===== src/rtl/pc_sequencer_pkg.sv =====
// Shared definitions for the PC sequencer.
// Holds the FSM state encoding, the jump-unit path codes and the default reset PC.
package pc_sequencer_pkg;

  typedef enum logic [1:0] {
    StIdle,
    StRun,
    StWaitJu,
    StFault
  } seq_state_e;

  // Path index reported to the jump unit
  localparam logic [3:0] PathJ  = 4'd6;
  localparam logic [3:0] PathJr = 4'd7;

  localparam logic [31:0] ResetPcDefault = 32'h0000_0000;

endpackage


===== src/rtl/pc_next_calc.sv =====
// Combinational next-PC arithmetic for the PC sequencer.
// Ports:
//   pc        in  32  current PC
//   br_off    in  16  signed word offset of a taken branch
//   pc_inc    out 32  pc + 1 (wraps mod 2^32)
//   br_target out 32  pc + 1 + sign-extended br_off (mod 2^32)
module pc_next_calc (
  input  logic [31:0] pc,
  input  logic [15:0] br_off,
  output logic [31:0] pc_inc,
  output logic [31:0] br_target
);

  always_comb begin
    pc_inc    = pc + 32'd1;
    br_target = pc_inc + {{16{br_off[15]}}, br_off};
  end

endmodule


===== src/rtl/pc_sequencer.sv =====
// Program-counter sequencer: steps the PC sequentially, applies taken branches
// locally and hands J/JR jumps to an external jump unit, waiting for its result.
// Optional feature: define PC_SEQ_TIMEOUT_EN to fault after JU_TIMEOUT cycles in
// WAIT_JU without jump_done; otherwise WAIT_JU waits forever and fault is 0.
// Ports:
//   clk, rst (sync, active-high)      clock and reset
//   en, stall                         run enable, hold this cycle
//   br_req, br_taken, br_off          resolved branch and its signed word offset
//   j_req, j_addr / jr_req, jr_addr   J-type and register jump requests
//   ju_en, ju_jump, ju_path, ju_pc,
//   ju_addr, ju_reg                   latched request to the jump unit
//   jump_done, ju_pc_out              jump-unit completion and target
//   pc, pc_valid, redirect, busy,
//   fault                             sequencer status
// All outputs are registered.
module pc_sequencer
  import pc_sequencer_pkg::*;
#(
  parameter logic [31:0] RESET_PC   = ResetPcDefault,
  parameter int unsigned JU_TIMEOUT = 15
) (
  input  logic        clk,
  input  logic        rst,
  input  logic        en,
  input  logic        stall,
  input  logic        br_req,
  input  logic        br_taken,
  input  logic [15:0] br_off,
  input  logic        j_req,
  input  logic [25:0] j_addr,
  input  logic        jr_req,
  input  logic [31:0] jr_addr,
  output logic        ju_en,
  output logic        ju_jump,
  output logic [3:0]  ju_path,
  output logic [31:0] ju_pc,
  output logic [25:0] ju_addr,
  output logic [31:0] ju_reg,
  input  logic        jump_done,
  input  logic [31:0] ju_pc_out,
  output logic [31:0] pc,
  output logic        pc_valid,
  output logic        redirect,
  output logic        busy,
  output logic        fault
);

  seq_state_e  state;
  logic [31:0] pc_inc;
  logic [31:0] br_target;

  pc_next_calc u_pc_next_calc (
    .pc        (pc),
    .br_off    (br_off),
    .pc_inc    (pc_inc),
    .br_target (br_target)
  );

`ifdef PC_SEQ_TIMEOUT_EN
  localparam int unsigned CntW = $clog2(JU_TIMEOUT + 1);
  logic [CntW-1:0] tmo_cnt;
  logic            fault_q;
  assign fault = fault_q;
`else
  logic unused_cfg;
  assign unused_cfg = ^JU_TIMEOUT;
  assign fault      = 1'b0;
`endif

  always_ff @(posedge clk) begin
    if (rst) begin
      state    <= StIdle;
      pc       <= RESET_PC;
      pc_valid <= 1'b0;
      redirect <= 1'b0;
      busy     <= 1'b0;
      ju_en    <= 1'b0;
      ju_jump  <= 1'b0;
      ju_path  <= 4'd0;
      ju_pc    <= 32'd0;
      ju_addr  <= 26'd0;
      ju_reg   <= 32'd0;
`ifdef PC_SEQ_TIMEOUT_EN
      tmo_cnt  <= '0;
      fault_q  <= 1'b0;
`endif
    end else begin
      unique case (state)
        StIdle: begin
          pc_valid <= 1'b0;
          redirect <= 1'b0;
          if (en) state <= StRun;
        end
        StRun: begin
          // pc_valid/redirect describe the step just taken, so a stalled,
          // disabled or jumping cycle clears them
          if (stall || !en) begin
            pc_valid <= 1'b0;
            redirect <= 1'b0;
            if (!stall) state <= StIdle;
          end else if (jr_req || j_req) begin
            state    <= StWaitJu;
            pc_valid <= 1'b0;
            redirect <= 1'b0;
            busy     <= 1'b1;
            ju_en    <= 1'b1;
            ju_jump  <= 1'b1;
            ju_path  <= jr_req ? PathJr : PathJ;
            ju_pc    <= pc_inc;
            ju_addr  <= j_addr;
            ju_reg   <= jr_addr;
          end else begin
            pc_valid <= 1'b1;
            redirect <= br_req && br_taken;
            pc       <= (br_req && br_taken) ? br_target : pc_inc;
          end
        end
        StWaitJu: begin
          if (jump_done) begin
            state    <= en ? StRun : StIdle;
            pc       <= ju_pc_out;
            redirect <= 1'b1;
            busy     <= 1'b0;
            ju_en    <= 1'b0;
            ju_jump  <= 1'b0;
`ifdef PC_SEQ_TIMEOUT_EN
            tmo_cnt  <= '0;
          end else if (tmo_cnt == CntW'(JU_TIMEOUT - 1)) begin
            state    <= StFault;
            fault_q  <= 1'b1;
            busy     <= 1'b0;
            ju_en    <= 1'b0;
            ju_jump  <= 1'b0;
            tmo_cnt  <= '0;
          end else begin
            tmo_cnt  <= tmo_cnt + CntW'(1);
`endif
          end
        end
        StFault: begin
          // Absorbing until rst
          pc_valid <= 1'b0;
          redirect <= 1'b0;
        end
      endcase
    end
  end

endmodule

===== config.mk =====
export PLATFORM = ihp-sg13g2
export DESIGN_NAME = pc_sequencer
export DESIGN_NICKNAME = d
export VERILOG_FILES = /design/src/rtl/pc_sequencer_pkg.sv /design/src/rtl/pc_next_calc.sv /design/src/rtl/pc_sequencer.sv
export SDC_FILE = /design/constraint.sdc
export NUM_CORES = 1
export LEC_CHECK = 0
export ABC_AREA = 1
export BUFFER_PORTS_ARGS = -buffer_cell sg13g2_buf_4
export CAP_MARGIN = 20
export CORE_ASPECT_RATIO = 1.1
export CORE_UTILIZATION = 54
export CTS_CLUSTER_DIAMETER = 50
export CTS_CLUSTER_SIZE = 7
export DETAILED_ROUTE_END_ITERATION = 8
export PLACE_DENSITY = 0.83
export SLEW_MARGIN = 20
export SYNTH_ARGS = -nofsm -noshare
export SYNTH_HDL_FRONTEND = slang
export SYNTH_SLANG_ARGS = --single-unit

===== constraint.sdc =====
create_clock -name clk -period 3.6 [get_ports clk]
set_input_delay 0.36 -clock clk [delete_from_list [all_inputs] [get_ports clk]]
set_output_delay 0.36 -clock clk [all_outputs]
set_load 0.01 [all_outputs]

* Word-level counts from Yosys, hierarchy flattened *
Index checks and enable logic that the tools add are counted.

word-level totals
  memories = 0
  output and inout bits = 132
  memory bits (read-only) = 0
  logic and storage cells = 59
  register bits after elaboration = 131
  latch bits = 0
  input bits = 115
  bits in writable memories = 0

operators by class
  order comparisons = 0
  reduce and logical (&&, ||, !) cells = 13
  bitwise operators = 1
  add/subtract/negate cells = 2
  multiply operators = 0
  eq/ne operators = 10
  muxes and demuxes = 24
  shift operators = 0
  divide/modulo/power cells = 0

operators by type and width
  operator                                                         number
  32-bit 2-to-1 mux                                                4
  32-bit case mux with 2 select lines                              1
  32-bit by 1-bit adder with 32-bit output, second input constant  1
  32-bit adder                                                     1
  1-bit 2-to-1 mux                                                 10
  2-bit 2-to-1 mux                                                 5
  2-bit != test, second input constant                             5
  4-bit AND reduction                                              2
  3-bit != test, second input constant                             2
  2-bit case mux with 3 select lines                               1
  5-bit AND reduction                                              1
  2-bit == test, second input constant                             2
  1-bit case mux with 2 select lines                               2
  2-bit nonzero test                                               2
  1-bit case mux with 3 select lines                               1
  3-bit AND reduction                                              1
  3-bit nonzero test                                               1
  2-bit by 1-bit == test with 1-bit output, second input constant  1
  2-bit zero test                                                  1
  1-bit logical OR                                                 2
  2-bit OR reduction                                               1
  1-bit logical AND                                                1
  1-bit zero test                                                  1
  1-bit NOT                                                        1

* Logic depth before layout (Yosys ltp) *
Gate-level depths: netlist (run 1).

  word-level depth = 6
  depth in mapped cells = 39
  gate-level depth less buffers = 38

* Modules after synthesis *
A second synthesis (run 1) with hierarchy kept.

unflattened totals
  cell total of the unflattened synthesis = 1,119
  area, all modules = 15,464.1 sq um

modules (own cells, without submodules)
  module        times used  area an instance (sq um)  cells each  sequential area each (sq um)
  pc_sequencer  1           12,278.0                  767         6,319.6
  pc_next_calc  1           3,186.1                   352         0.0

* Worst setup path after synthesis (run 1) *
No wires, ideal clock.

  path type = reg-to-reg
  start point = register pc[0]
  end point = register pc[31]
  data required time = 3,474 ps
  arrival = 3,066 ps
  stages on the path, launching flop included = 30
  clock period less this slack = 3,192 ps
  setup time = 126 ps
  setup slack = 408 ps
  buffers on the path = 1
  cell sequence = dfrbpq_1 -> buf_8 -> nand2_2 -> nor2b_2 -> nand2_2 -> nor2_2 -> nand3_1 -> nor2_2 -> nand2_2 -> nor2_2 -> nand4_1 -> nor3_2 -> nand4_1 -> nor3_2 -> nand4_1 -> nor3_2 -> nand3_1 -> xnor2_1 -> xnor2_1 -> nand3_1 -> nor2_1 -> nand2_2 -> nand2_1 -> nand2_1 -> nand2_2 -> nand2_1 -> nand2_1 -> nand3_1 -> nand2_1 -> a21oi_2

on the way
  word-level cells in the longest chain between the ends = 6

ends and longest elaborated chain
  what                                        RTL line             source
  start, declared                             pc_sequencer.sv:41   output logic [31:0] pc,
  start signal, assigned                      pc_sequencer.sv:115  pc <= (br_req && br_taken) ? br_target : pc_inc;
  start signal, assigned                      pc_sequencer.sv:121  pc <= ju_pc_out;
  32-bit by 1-bit adder with 32-bit output *  pc_next_calc.sv:15   pc_inc = pc + 32'd1;
  32-bit adder                                pc_next_calc.sv:16   br_target = pc_inc + {{16{br_off[15]}}, br_off};
  32-bit 2-to-1 mux *                         pc_sequencer.sv:115
  32-bit 2-to-1 mux *                         pc_sequencer.sv:101  end else if (jr_req || j_req) begin
  32-bit 2-to-1 mux *                         pc_sequencer.sv:97   if (stall || !en) begin
  32-bit case mux with 2 select lines *       pc_sequencer.sv:88   unique case (state)

Mark *: on every way between the ends. The rest lies on a longest branch, timed or not. The select of a mux whose other input is x is not followed.
A chain may end at the register's enable or synchronous reset.

* Final worst setup path (run 1) *
  start point = register pc[1]
  end point = register pc[31]

The elaborated chain is that of the path after synthesis.

==> impl_metrics.csv, run 1 <==
group,metric,value,unit
layout,final_core_utilization,0.793,
setup_path,setup.worst_path.start_class,"flip-flop",
die,floorplan.initialDensity,0.550,
die,placement_rows,44,
timing,worst_pin_slew,0.253,ns
timing,post-route-worst-setup-slack,0.182,ns
global_routing,track_usage,0.125,
pwr,comb_power_share,0.109,
logic_synthesis,synth.mux.area_fraction,0,
global_routing,number_of_global_route_vias_before_repair,8078,
placed_design,post-place-cells,1407,
die,die_width,189,um
timing,fmaxAchievable,293,MHz
clock_tree,cts.reportedPaths.clkPinSlew,0.02,ns
pwr,power.share.clock,0.421,
logic_synthesis,ys_seq_area_frac,0.451,
clock_tree,clockBufferDepth,3,
setup_path,critPathMaxFanout,5,
setup_path,worst_setup_path_startpoint,"pc[1]$_SDFFE_PP0P_",
pwr,netSwitchingPower,0.835,mW
timing,fanout_violations,1,
clock_tree,total_clock_buffers_created_by_cts,49,
timing,final_min_period_over_clock_period,0.950,
logic_synthesis,synth_area_leaders,"dfrbpq_1, a21oi_1, o21ai_1",
pwr,power.share.switching,0.189,
global_routing,pin_count_of_the_biggest_net_entering_global_routing,17,
pwr,finalPower,4.41,mW
logic_synthesis,synth-compound-area-share,0.228,
timing,setup_viol,0,
global_routing,grt_pass1_wl,55.6,mm
logic_synthesis,netlist_area,14000,um^2
clock_tree,tritoncts_num_sinks,129,
placed_design,dp_worst_setup_slack,-0.147,ns
logic_synthesis,cell_count_after_synthesis,1014,
setup_path,critical-path-slowest-cell,"dfrbpq_2",
setup_path,worst_r2r_startpoint,"pc[1]$_SDFFE_PP0P_",
clock_tree,htree_num_levels,5,
die,num_tap_cells,0,
drt,vias_per_cell,5.49,
drt,detailedRoute.firstPassIterationCount,4,
timing,report.final.slew_viol_count,0,
clock_tree,clk-insertion-delay-late,0.37,ns
hold_path,hold_path_class,"in2reg",
global_routing,globalRoute.totalOverflow,0,
hold_path,hold_path_startpoint,"jump_done",
drt,post-route-drc-count,0,
drt,dr.first_iter.drc_count,522,
timing,finClkSkew,0.00554,ns
drt,final_routed_wirelength,36.3,mm
setup_path,cp_num_buf_inv,2,
setup_path,slowest_cell_delay_on_critical_path,0.20,ns
clock_tree,tritoncts,"built",
logic_synthesis,synth_top_area_frac,0.451,
pwr,p_leak,501,nW
clock_tree,cts.root.buffer_cell,"buf_8",
drt,drt.antenna.violating_nets,0,
die,io_pins,247,
logic_synthesis,synth_comb_area_leader,"compound AO/OA/AOI/OAI gates",
setup_path,worstSetupEndpointType,"flip-flop",
die,die-area,38500,um^2
setup_path,required,3.84,ns
setup_path,critPathMostFrequentCell,"nand2_2",
layout,instances_no_fill,1482,
die,die_h,204,um
logic_synthesis,synth_warnings,1,
pwr,irDropWorstVdd,4.79,mV
logic_synthesis,yosys.cell_types.count,30,
drt,post_drt_wl_per_cell,24.5,um
pwr,seqPwrFrac,0.469,
timing,max_slew_margin,0.899,
layout,final_layout_size_suffix_gt1_frac,0.213,
clock_tree,holdBufCountCts,0,
logic_synthesis,post_synth_xor_area_fraction,0.0580,
logic_synthesis,netlist.top_cell.by_area,"dfrbpq_1",
global_routing,antenna_found_initial,0,
pwr,power_report.internal_total,3.57,mW
outcome,result_of_the_run,"complete, but fails checks",
timing,layout_min_cycle_time,3.42,ns
setup_path,critical_path.top_delay_family,"simple AND/OR/NAND/NOR gates",
layout,diodes,0,
timing,hold_ws,0.155,ns
layout,finish.net_count,1598,
logic_synthesis,postSynthAreaPerCell,13.8,um^2
placed_design,globalplace.congestion,0.593,
timing,final-hold-violation-count,0,
layout,area_growth,44.0,%
placed_design,buffer_ports.inserted,244,
setup_path,worstPathArrival,3.66,ns
die,design.core.area,25500,um^2
setup_path,criticalPathCategory,"reg2reg",
logic_synthesis,synth_simple_gate_area_frac,0.163,
placed_design,hpwlAfterDp,28.2,mm
pwr,cellPowerDensity,218,nW/um^2
logic_synthesis,synth.ff_latch_count,129,
run,cap_violations,0,
outcome,failed_checks,"fanout limit",
drt,via_count,8135,
-- metrics by stage --
| step | instance area (um^2) | setup TNS (ns) |
|---|---|---|
| after floorplan | 15000 | 0 |
| after CTS | 20000 | 0 |
| after global routing | 20200 | -0.0752 |
| final | 20200 | 0 |
| after detailed placement | 18500 | -0.191 |
| after global placement | 18500 | 0 |
-- cell families (layout without fill, tap and decap cells) --
family	count (synthesis)	in the layout
DFF	129	129
buffers and inverters	204	543
and+or+nand+nor	281	281
AOI/OAI and AO/OA	342	342
xor gates and xnor gates	56	56
other	2	131
-- power groups by stage --
stage               clock, mW  sequential, mW  combinational, mW
floorplan                   0            2.09              0.242
global placement            0            2.08              0.458
detailed placement          0            2.08              0.465
CTS                      1.87            2.07              0.472
global route             1.94            2.07              0.529
finish                   1.86            2.07              0.482
-- placed cells by master, fill, tap and decap left out, types with 14 or more instances in the layout --
cell type	count
xor2_1	14
nand2b_1	15
tiehi	129
o21ai_1	143
dfrbpq_1	127
nand2_1	119
a21oi_1	178
nor2_1	66
buf_8	33
buf_16	16
buf_1	106
inv_1	141
xnor2_1	42
buf_4	244
nand3_1	40
-- Yosys cell counts (all sizes together) --
master	instances
a21o	8
a21oi	179
a221oi	12
buf	63
dfrbpq	129
dlygate4sd2	1
inv	140
nand2	126
nand2b	17
nand3	40
nand3b	3
nand4	4
nor2	70
nor2b	11
nor3	9
nor4	1
o21ai	143
tiehi	1
tielo	1
xnor2	42
xor2	14
-- final timing paths --
kind / endpoint / slack (ns) / depth (start not counted)
worst min register to register: ju_reg[9]$_SDFFE_PP0P_ / 0.29 / 2
worst min-delay path: busy$_SDFFE_PP0P_ / 0.15 / 2
worst max-delay path: pc[31]$_SDFFE_PP0P_ / 0.18 / 30
worst max register to register: pc[31]$_SDFFE_PP0P_ / 0.18 / 30
-- timing repair --
item	CTS	global route
resized for setup	0	4
endpoints found under the setup margin	2	6
pin swaps	1	11
setup buffers	4	21
-- layer usage --
metal	track usage	wire, um	vias up	part of all wire
Metal5	0	6	-	0.00017
Metal4	0.00385	1370	2	0.038
Metal3	0.193	16100	232	0.44
Metal2	0.317	18800	3649	0.52
Metal1	-	-	4252	-
-- cell type report --
| cell class | instances | area (um^2) |
|---|---|---|
| clock buffer | 49 | 1500 |
| clock inverter | 1 | 5.44 |
| fill | 1081 | 5280 |
| inverter | 140 | 762 |
| multi-input combinational | 679 | 6310 |
| sequential | 129 | 6320 |
| tie | 131 | 951 |
| timing repair buffer | 353 | 4340 |
Note: power is estimated with default switching activity, not from simulation.
==> inputs of run 2 (changes only) <==
--- a/config.mk
+++ b/config.mk
@@ -8,12 +8,12 @@
 export ABC_AREA = 1
 export BUFFER_PORTS_ARGS = -buffer_cell sg13g2_buf_4
 export CAP_MARGIN = 20
-export CORE_ASPECT_RATIO = 1.1
 export CORE_UTILIZATION = 54
 export CTS_CLUSTER_DIAMETER = 50
 export CTS_CLUSTER_SIZE = 7
 export DETAILED_ROUTE_END_ITERATION = 8
 export PLACE_DENSITY = 0.83
+export SKIP_LAST_GASP = 1
 export SLEW_MARGIN = 20
 export SYNTH_ARGS = -nofsm -noshare
 export SYNTH_HDL_FRONTEND = slang
==> constraint.sdc (replaced) <==
create_clock -name clk -period 3.9 [get_ports clk]
set_input_delay 0.39 -clock clk [delete_from_list [all_inputs] [get_ports clk]]
set_output_delay 0.39 -clock clk [all_outputs]
set_load 0.01 [all_outputs]
==> run 2 against run 1 <==
Against the previous run: the run still ends with fanout limit unresolved; via count shrank 0.93%; register-to-register slack improved by 0.25 ns; combinational power decreased by 7.9%; clock power is 8% lower; critical path depth unchanged; cell area shrank 0.93%; clock skew increased by 0.0023 ns; global-route usage is 0.21 points higher; die area is essentially flat; core utilization decreased by 0.93 points; sequential power decreased by 8%; critical path type unchanged.
==> impl_metrics.csv, run 2 (same netlist as run 1, synthesis figures left out) <==
group,metric,value,unit
setup_path,regToRegEndpoint,"pc[31]$_SDFFE_PP0P_",
setup_path,worst-r2r-setup-slack,0.43,ns
drt,topRoutingLayerUsed,"Metal4",
clock_tree,holdBufCountCts,0,
layout,num-fill-cells,1125,
placed_design,buffer_ports.inserted,244,
die,placement_rows,42,
timing,layout_min_cycle_time,3.47,ns
pwr,p_leak,503,nW
drt,dr.first_iter.drc_count,480,
global_routing,grt_pass1_wl,56.4,mm
layout,instances_no_fill,1457,
timing,fmaxAchievable,288,MHz
hold_path,hold_path_class,"in2reg",
drt,post-route-drc-count,0,
drt,detailedRoute.firstPassIterationCount,4,
clock_tree,clk-insertion-delay-late,0.37,ns
placed_design,hpwlAfterDp,28.8,mm
timing,max_slew_margin,0.910,
layout,layout.cells.most_common,"buf_4",
die,die_width,196,um
clock_tree,clockBufferDepth,3,
pwr,irDropWorstVdd,7.30,mV
layout,diodes,0,
timing,final_min_period_over_clock_period,0.890,
die,floorplan.initialDensity,0.549,
setup_path,criticalPathCategory,"reg2reg",
clock_tree,post_cts_resize_count,0,
drt,via_count,8059,
global_routing,pin_count_of_the_biggest_net_entering_global_routing,17,
global_routing,number_of_global_route_vias_before_repair,8057,
die,num_tap_cells,0,
timing,worst_pin_slew,0.224,ns
timing,setup_viol,0,
global_routing,antenna_found_initial,0,
global_routing,track_usage,0.127,
timing,fanout_violations,1,
placed_design,globalplace.congestion,0.590,
drt,metal4_wirelength,1.41,mm
drt,final_routed_wirelength,36.7,mm
timing,report.final.slew_viol_count,0,
outcome,failed_checks,"fanout limit",
timing,fin_tns_setup,0,ns
pwr,cellPowerDensity,203,nW/um^2
setup_path,worstSetupEndpointType,"flip-flop",
setup_path,setup.worst_path.start_class,"flip-flop",
drt,drt.antenna.violating_nets,0,
clock_tree,htree_num_levels,5,
layout,finish.net_count,1573,
setup_path,critical-path-slowest-cell,"dfrbpq_1",
drt,routed-wl-metal3,15.6,mm
setup_path,critPathMaxFanout,5,
global_routing,globalRoute.totalOverflow,0,
layout,layout_common_cells,"buf_4, a21oi_1, o21ai_1",
outcome,result_of_the_run,"complete, but fails checks",
setup_path,required,4.14,ns
setup_path,worstPathArrival,3.71,ns
die,die-area,38500,um^2
timing,unrepaired_setup_endpoints_after_global_routing,"no",
die,io_pins,247,
hold_path,hold-path-cell-count,2,
layout,area_growth,42.7,%
timing,final-hold-violation-count,0,
layout,final_core_utilization,0.783,
setup_path,slowest_cell_delay_on_critical_path,0.24,ns
timing,hold_ws,0.179,ns
clock_tree,tritoncts_num_sinks,129,
clock_tree,cts.reportedPaths.clkPinSlew,0.02,ns
layout,final_layout_size_suffix_gt1_frac,0.215,
drt,routedLengthmetal2,19.7,mm
run,cap_violations,0,
drt,post_drt_wl_per_cell,25.2,um
hold_path,hold_path_startpoint,"jump_done",
die,design.core.area,25500,um^2
clock_tree,tritoncts,"built",
placed_design,post-place-cells,1402,
clock_tree,cts.root.buffer_cell,"buf_8",
die,die_h,196,um
clock_tree,total_clock_buffers_created_by_cts,49,
drt,vias_per_cell,5.53,
setup_path,reg2reg_depth,30,
setup_path,worst_r2r_startpoint,"pc[1]$_SDFFE_PP0P_",
hold_path,min_to,"busy$_SDFFE_PP0P_",
timing,finClkSkew,0.00783,ns
==> run 2: cell count changes in the layout (fill, tap and decap cells not counted) <==
| cell | delta |
|---|---|
| buf_1 | -25 |
| nand2_1 | +1 |
| dfrbpq_1 | +2 |
| nand2_2 | -1 |
| dfrbpq_2 | -2 |
==> run 2: metrics by stage <==
step | area [um^2] | power (mW) | worst slack (ns)
after floorplan | 15000 | 2.15 | 0.708
after global placement | 18500 | 2.34 | 0.482
after detailed placement | 18500 | 2.35 | 0.306
after CTS | 20000 | 4.07 | 0.308
after global routing | 20000 | 4.19 | 0.0107
final | 20000 | 4.07 | 0.430
==> run 2: timing repair <==
| item | 4_1_cts | 5_1_grt |
|---|---|---|
| setup buffers | 0 | 5 |
| hold endpoints to repair | 0 | 0 |
| setup endpoints to repair | 0 | 4 |
==> run 2: how the worst max path moves through the flow <==
stage | start | end | slack (ns) | cells past startpoint
after CTS | pc[1]$_SDFFE_PP0P_ | pc[31]$_SDFFE_PP0P_ | 0.31 | 28
after global placement | pc[1]$_SDFFE_PP0P_ | pc[31]$_SDFFE_PP0P_ | 0.48 | 28
final | pc[1]$_SDFFE_PP0P_ | pc[31]$_SDFFE_PP0P_ | 0.43 | 30
after detailed placement | pc[1]$_SDFFE_PP0P_ | pc[31]$_SDFFE_PP0P_ | 0.31 | 28
after floorplan | pc[0]$_SDFFE_PP0P_ | pc[31]$_SDFFE_PP0P_ | 0.71 | 29
after global routing | pc[1]$_SDFFE_PP0P_ | pc[31]$_SDFFE_PP0P_ | 0.01 | 30
==> run 2: worst max-delay path: cells and delay by family, from the launching register on <==
| kind | cells | cell delay (ns) |
|---|---|---|
| DFF | 1 | 0.24 |
| xor gates and xnor gates | 2 | 0.37 |
| AOI/OAI and AO/OA | 1 | 0.05 |
| buffers and inverters | 2 | 0.23 |
| and+or+nand+nor | 25 | 2.46 |
==> run 2: final cells by class <==
| type | count | area (um^2) | share of cell area |
|---|---|---|---|
| clock buffers | 49 | 1500 | 0.0752 |
| tie cells | 131 | 951 | 0.0475 |
| repair buffers | 328 | 4160 | 0.208 |
| multi-input cells | 679 | 6300 | 0.315 |
| clock inverters | 1 | 5.44 | 0.000272 |
| flip-flops and latches | 129 | 6320 | 0.316 |
| inverters | 140 | 762 | 0.0381 |
==> run 2: per-layer routing <==
| layer | up-vias | global-route usage |
|---|---|---|
| Metal1 | 4183 | - |
| Metal2 | 3645 | 0.330 |
| Metal4 | 0 | 0.00173 |
| Metal3 | 231 | 0.192 |
| Metal5 | - | 0 |
==> run 2: power breakdown <==
part | total, mW | switching (mW) | internal (mW)
Clock | 1.71 | 0.497 | 1.21
Sequential | 1.91 | 0.0287 | 1.88
Combinational | 0.444 | 0.242 | 0.202
==> inputs of run 3 (changes only) <==
--- a/config.mk
+++ b/config.mk
@@ -8,6 +8,7 @@
 export ABC_AREA = 1
 export BUFFER_PORTS_ARGS = -buffer_cell sg13g2_buf_4
 export CAP_MARGIN = 20
+export CORE_MARGIN = 20
 export CORE_UTILIZATION = 54
 export CTS_CLUSTER_DIAMETER = 50
 export CTS_CLUSTER_SIZE = 7
==> run 3 against run 2 <==
Against the previous run: the run still ends with fanout limit unresolved; non-clock buffer count is the same; flip-flop and latch count did not move; wire length is 2.8% higher; critical path type unchanged; critical endpoint unchanged; largest cell class unchanged; highest routed layer is now Metal5.
==> impl_metrics.csv, run 3 (same netlist as run 1, synthesis figures left out) <==
group,metric,value,unit
clock_tree,postCtsSetupRepairBufs,0,
clock_tree,cts.reportedPaths.clkPinSlew,0.02,ns
layout,finish.net_count,1573,
pwr,cellPowerDensity,203,nW/um^2
global_routing,pin_count_of_the_biggest_net_entering_global_routing,17,
global_routing,track_usage,0.122,
setup_path,worst-r2r-setup-slack,0.41,ns
drt,via_count,8257,
die,num_tap_cells,0,
hold_path,hold-path-cell-count,2,
setup_path,required,4.13,ns
clock_tree,total_clock_buffers_created_by_cts,49,
outcome,result_of_the_run,"complete, but fails checks",
die,floorplan.initialDensity,0.562,
drt,drt.antenna.violating_nets,0,
die,die_width,201,um
layout,area_growth,42.7,%
setup_path,critical-path-slowest-cell,"dfrbpq_1",
timing,final_min_period_over_clock_period,0.895,
clock_tree,holdBufCountCts,0,
layout,layout.cells.most_common,"buf_4",
timing,finClkSkew,0.0106,ns
die,placement_rows,41,
global_routing,grt_pass1_wl,55.9,mm
setup_path,reg2reg_depth,28,
die,die_h,201,um
timing,report.final.slew_viol_count,0,
setup_path,worstSetupEndpointType,"flip-flop",
placed_design,buffer_ports.inserted,244,
timing,worst_pin_slew,0.427,ns
clock_tree,clk-insertion-delay-late,0.37,ns
timing,fanout_violations,1,
drt,vias_per_cell,5.67,
global_routing,globalRoute.totalOverflow,0,
clock_tree,htree_num_levels,5,
drt,final_routed_wirelength,37.7,mm
drt,detailedRoute.firstPassIterationCount,4,
setup_path,critPathMostFrequentCell,"nand2_2",
clock_tree,clockBufferDepth,3,
timing,layout_min_cycle_time,3.49,ns
clock_tree,post_cts_resize_count,0,
layout,diodes,0,
hold_path,hold_path_startpoint,"jump_done",
global_routing,antenna_found_initial,0,
layout,layout_common_cells,"buf_4, a21oi_1, o21ai_1",
setup_path,worst_r2r_startpoint,"pc[1]$_SDFFE_PP0P_",
layout,final_layout_size_suffix_gt1_frac,0.214,
pwr,p_leak,475,nW
global_routing,number_of_global_route_vias_before_repair,8119,
drt,post_drt_wl_per_cell,25.9,um
hold_path,min_to,"busy$_SDFFE_PP0P_",
pwr,irDropWorstVdd,5.94,mV
placed_design,hpwlAfterDp,29.5,mm
timing,max_slew_margin,0.830,
run,cap_violations,0,
setup_path,regToRegEndpoint,"pc[31]$_SDFFE_PP0P_",
setup_path,setup.worst_path.start_class,"flip-flop",
clock_tree,tritoncts_num_sinks,129,
timing,hold_ws,0.177,ns
clock_tree,tritoncts,"built",
die,die-area,40400,um^2
setup_path,slowest_cell_delay_on_critical_path,0.23,ns
setup_path,criticalPathCategory,"reg2reg",
setup_path,critPathMaxFanout,5,
placed_design,globalplace.congestion,0.525,
timing,fmaxAchievable,286,MHz
drt,dr.first_iter.drc_count,459,
die,design.core.area,24900,um^2
timing,final-hold-violation-count,0,
die,io_pins,247,
setup_path,worstPathArrival,3.72,ns
outcome,failed_checks,"fanout limit",
timing,fin_tns_setup,0,ns
drt,post-route-drc-count,0,
hold_path,hold_path_class,"in2reg",
timing,setup_viol,0,
clock_tree,cts.root.buffer_cell,"buf_8",
timing,unrepaired_setup_endpoints_after_global_routing,"no",
run 3: cell types whose count changed in the layout (fill, tap and decap cells not counted):
cell / delta
buf_2: -1
buf_1: +1
run 3: final cells by class:
cell class | instances | area (um^2)
Clock buffer | 49 | 1500
Clock inverter | 1 | 5.44
Fill cell | 1034 | 4920
Inverter | 140 | 762
Multi-Input combinational cell | 679 | 6300
Sequential cell | 129 | 6320
Tie cell | 131 | 951
Timing Repair Buffer | 328 | 4150
run 3: where the power goes:
group | switching (mW) | internal (mW)
sequential | 0.0301 | 1.88
combinational | 0.241 | 0.202
clock | 0.499 | 1.21
total | 0.770 | 3.30
run 3: per-layer routing:
metal	part of all wire	global-route usage	wire, um	vias up
Metal1	-	-	-	4197
Metal2	0.53	0.312	20100	3768
Metal3	0.42	0.184	15800	288
Metal4	0.048	0.00542	1800	4
Metal5	0.0013	0	48	-
run 3: worst max-delay path: cells and delay by family, from the launching register on:
family                 cells  cell delay (ns)
buffers and inverters      1             0.11
AO/OA/AOI/OAI              1             0.07
AND/OR/NAND/NOR           24             2.53
XOR/XNOR                   2             0.41
flip-flops                 1             0.23
run 3: worst max-delay path by stage:
stage,from,end,cells past startpoint
4_1_cts,pc[1]$_SDFFE_PP0P_,pc[31]$_SDFFE_PP0P_,27
6_report,pc[1]$_SDFFE_PP0P_,pc[31]$_SDFFE_PP0P_,28
5_1_grt,pc[1]$_SDFFE_PP0P_,pc[31]$_SDFFE_PP0P_,28
3_3_place_gp,pc[1]$_SDFFE_PP0P_,pc[31]$_SDFFE_PP0P_,28
2_1_floorplan,pc[0]$_SDFFE_PP0P_,pc[31]$_SDFFE_PP0P_,29
3_5_place_dp,pc[1]$_SDFFE_PP0P_,pc[31]$_SDFFE_PP0P_,27
run 3: metrics by stage:
step           utilization  setup WS [ns]  cell area, um^2  power [mW]  std cells
3_3_place_gp         0.741          0.497            18500        2.34       1404
5_1_grt              0.802         0.0586            20000        4.19       1457
2_1_floorplan            -          0.708            15000        2.15       1143
3_5_place_dp         0.741          0.313            18500        2.35       1404
4_1_cts              0.802          0.303            20000        4.07       1454
6_report             0.802          0.408            20000        4.07       1457
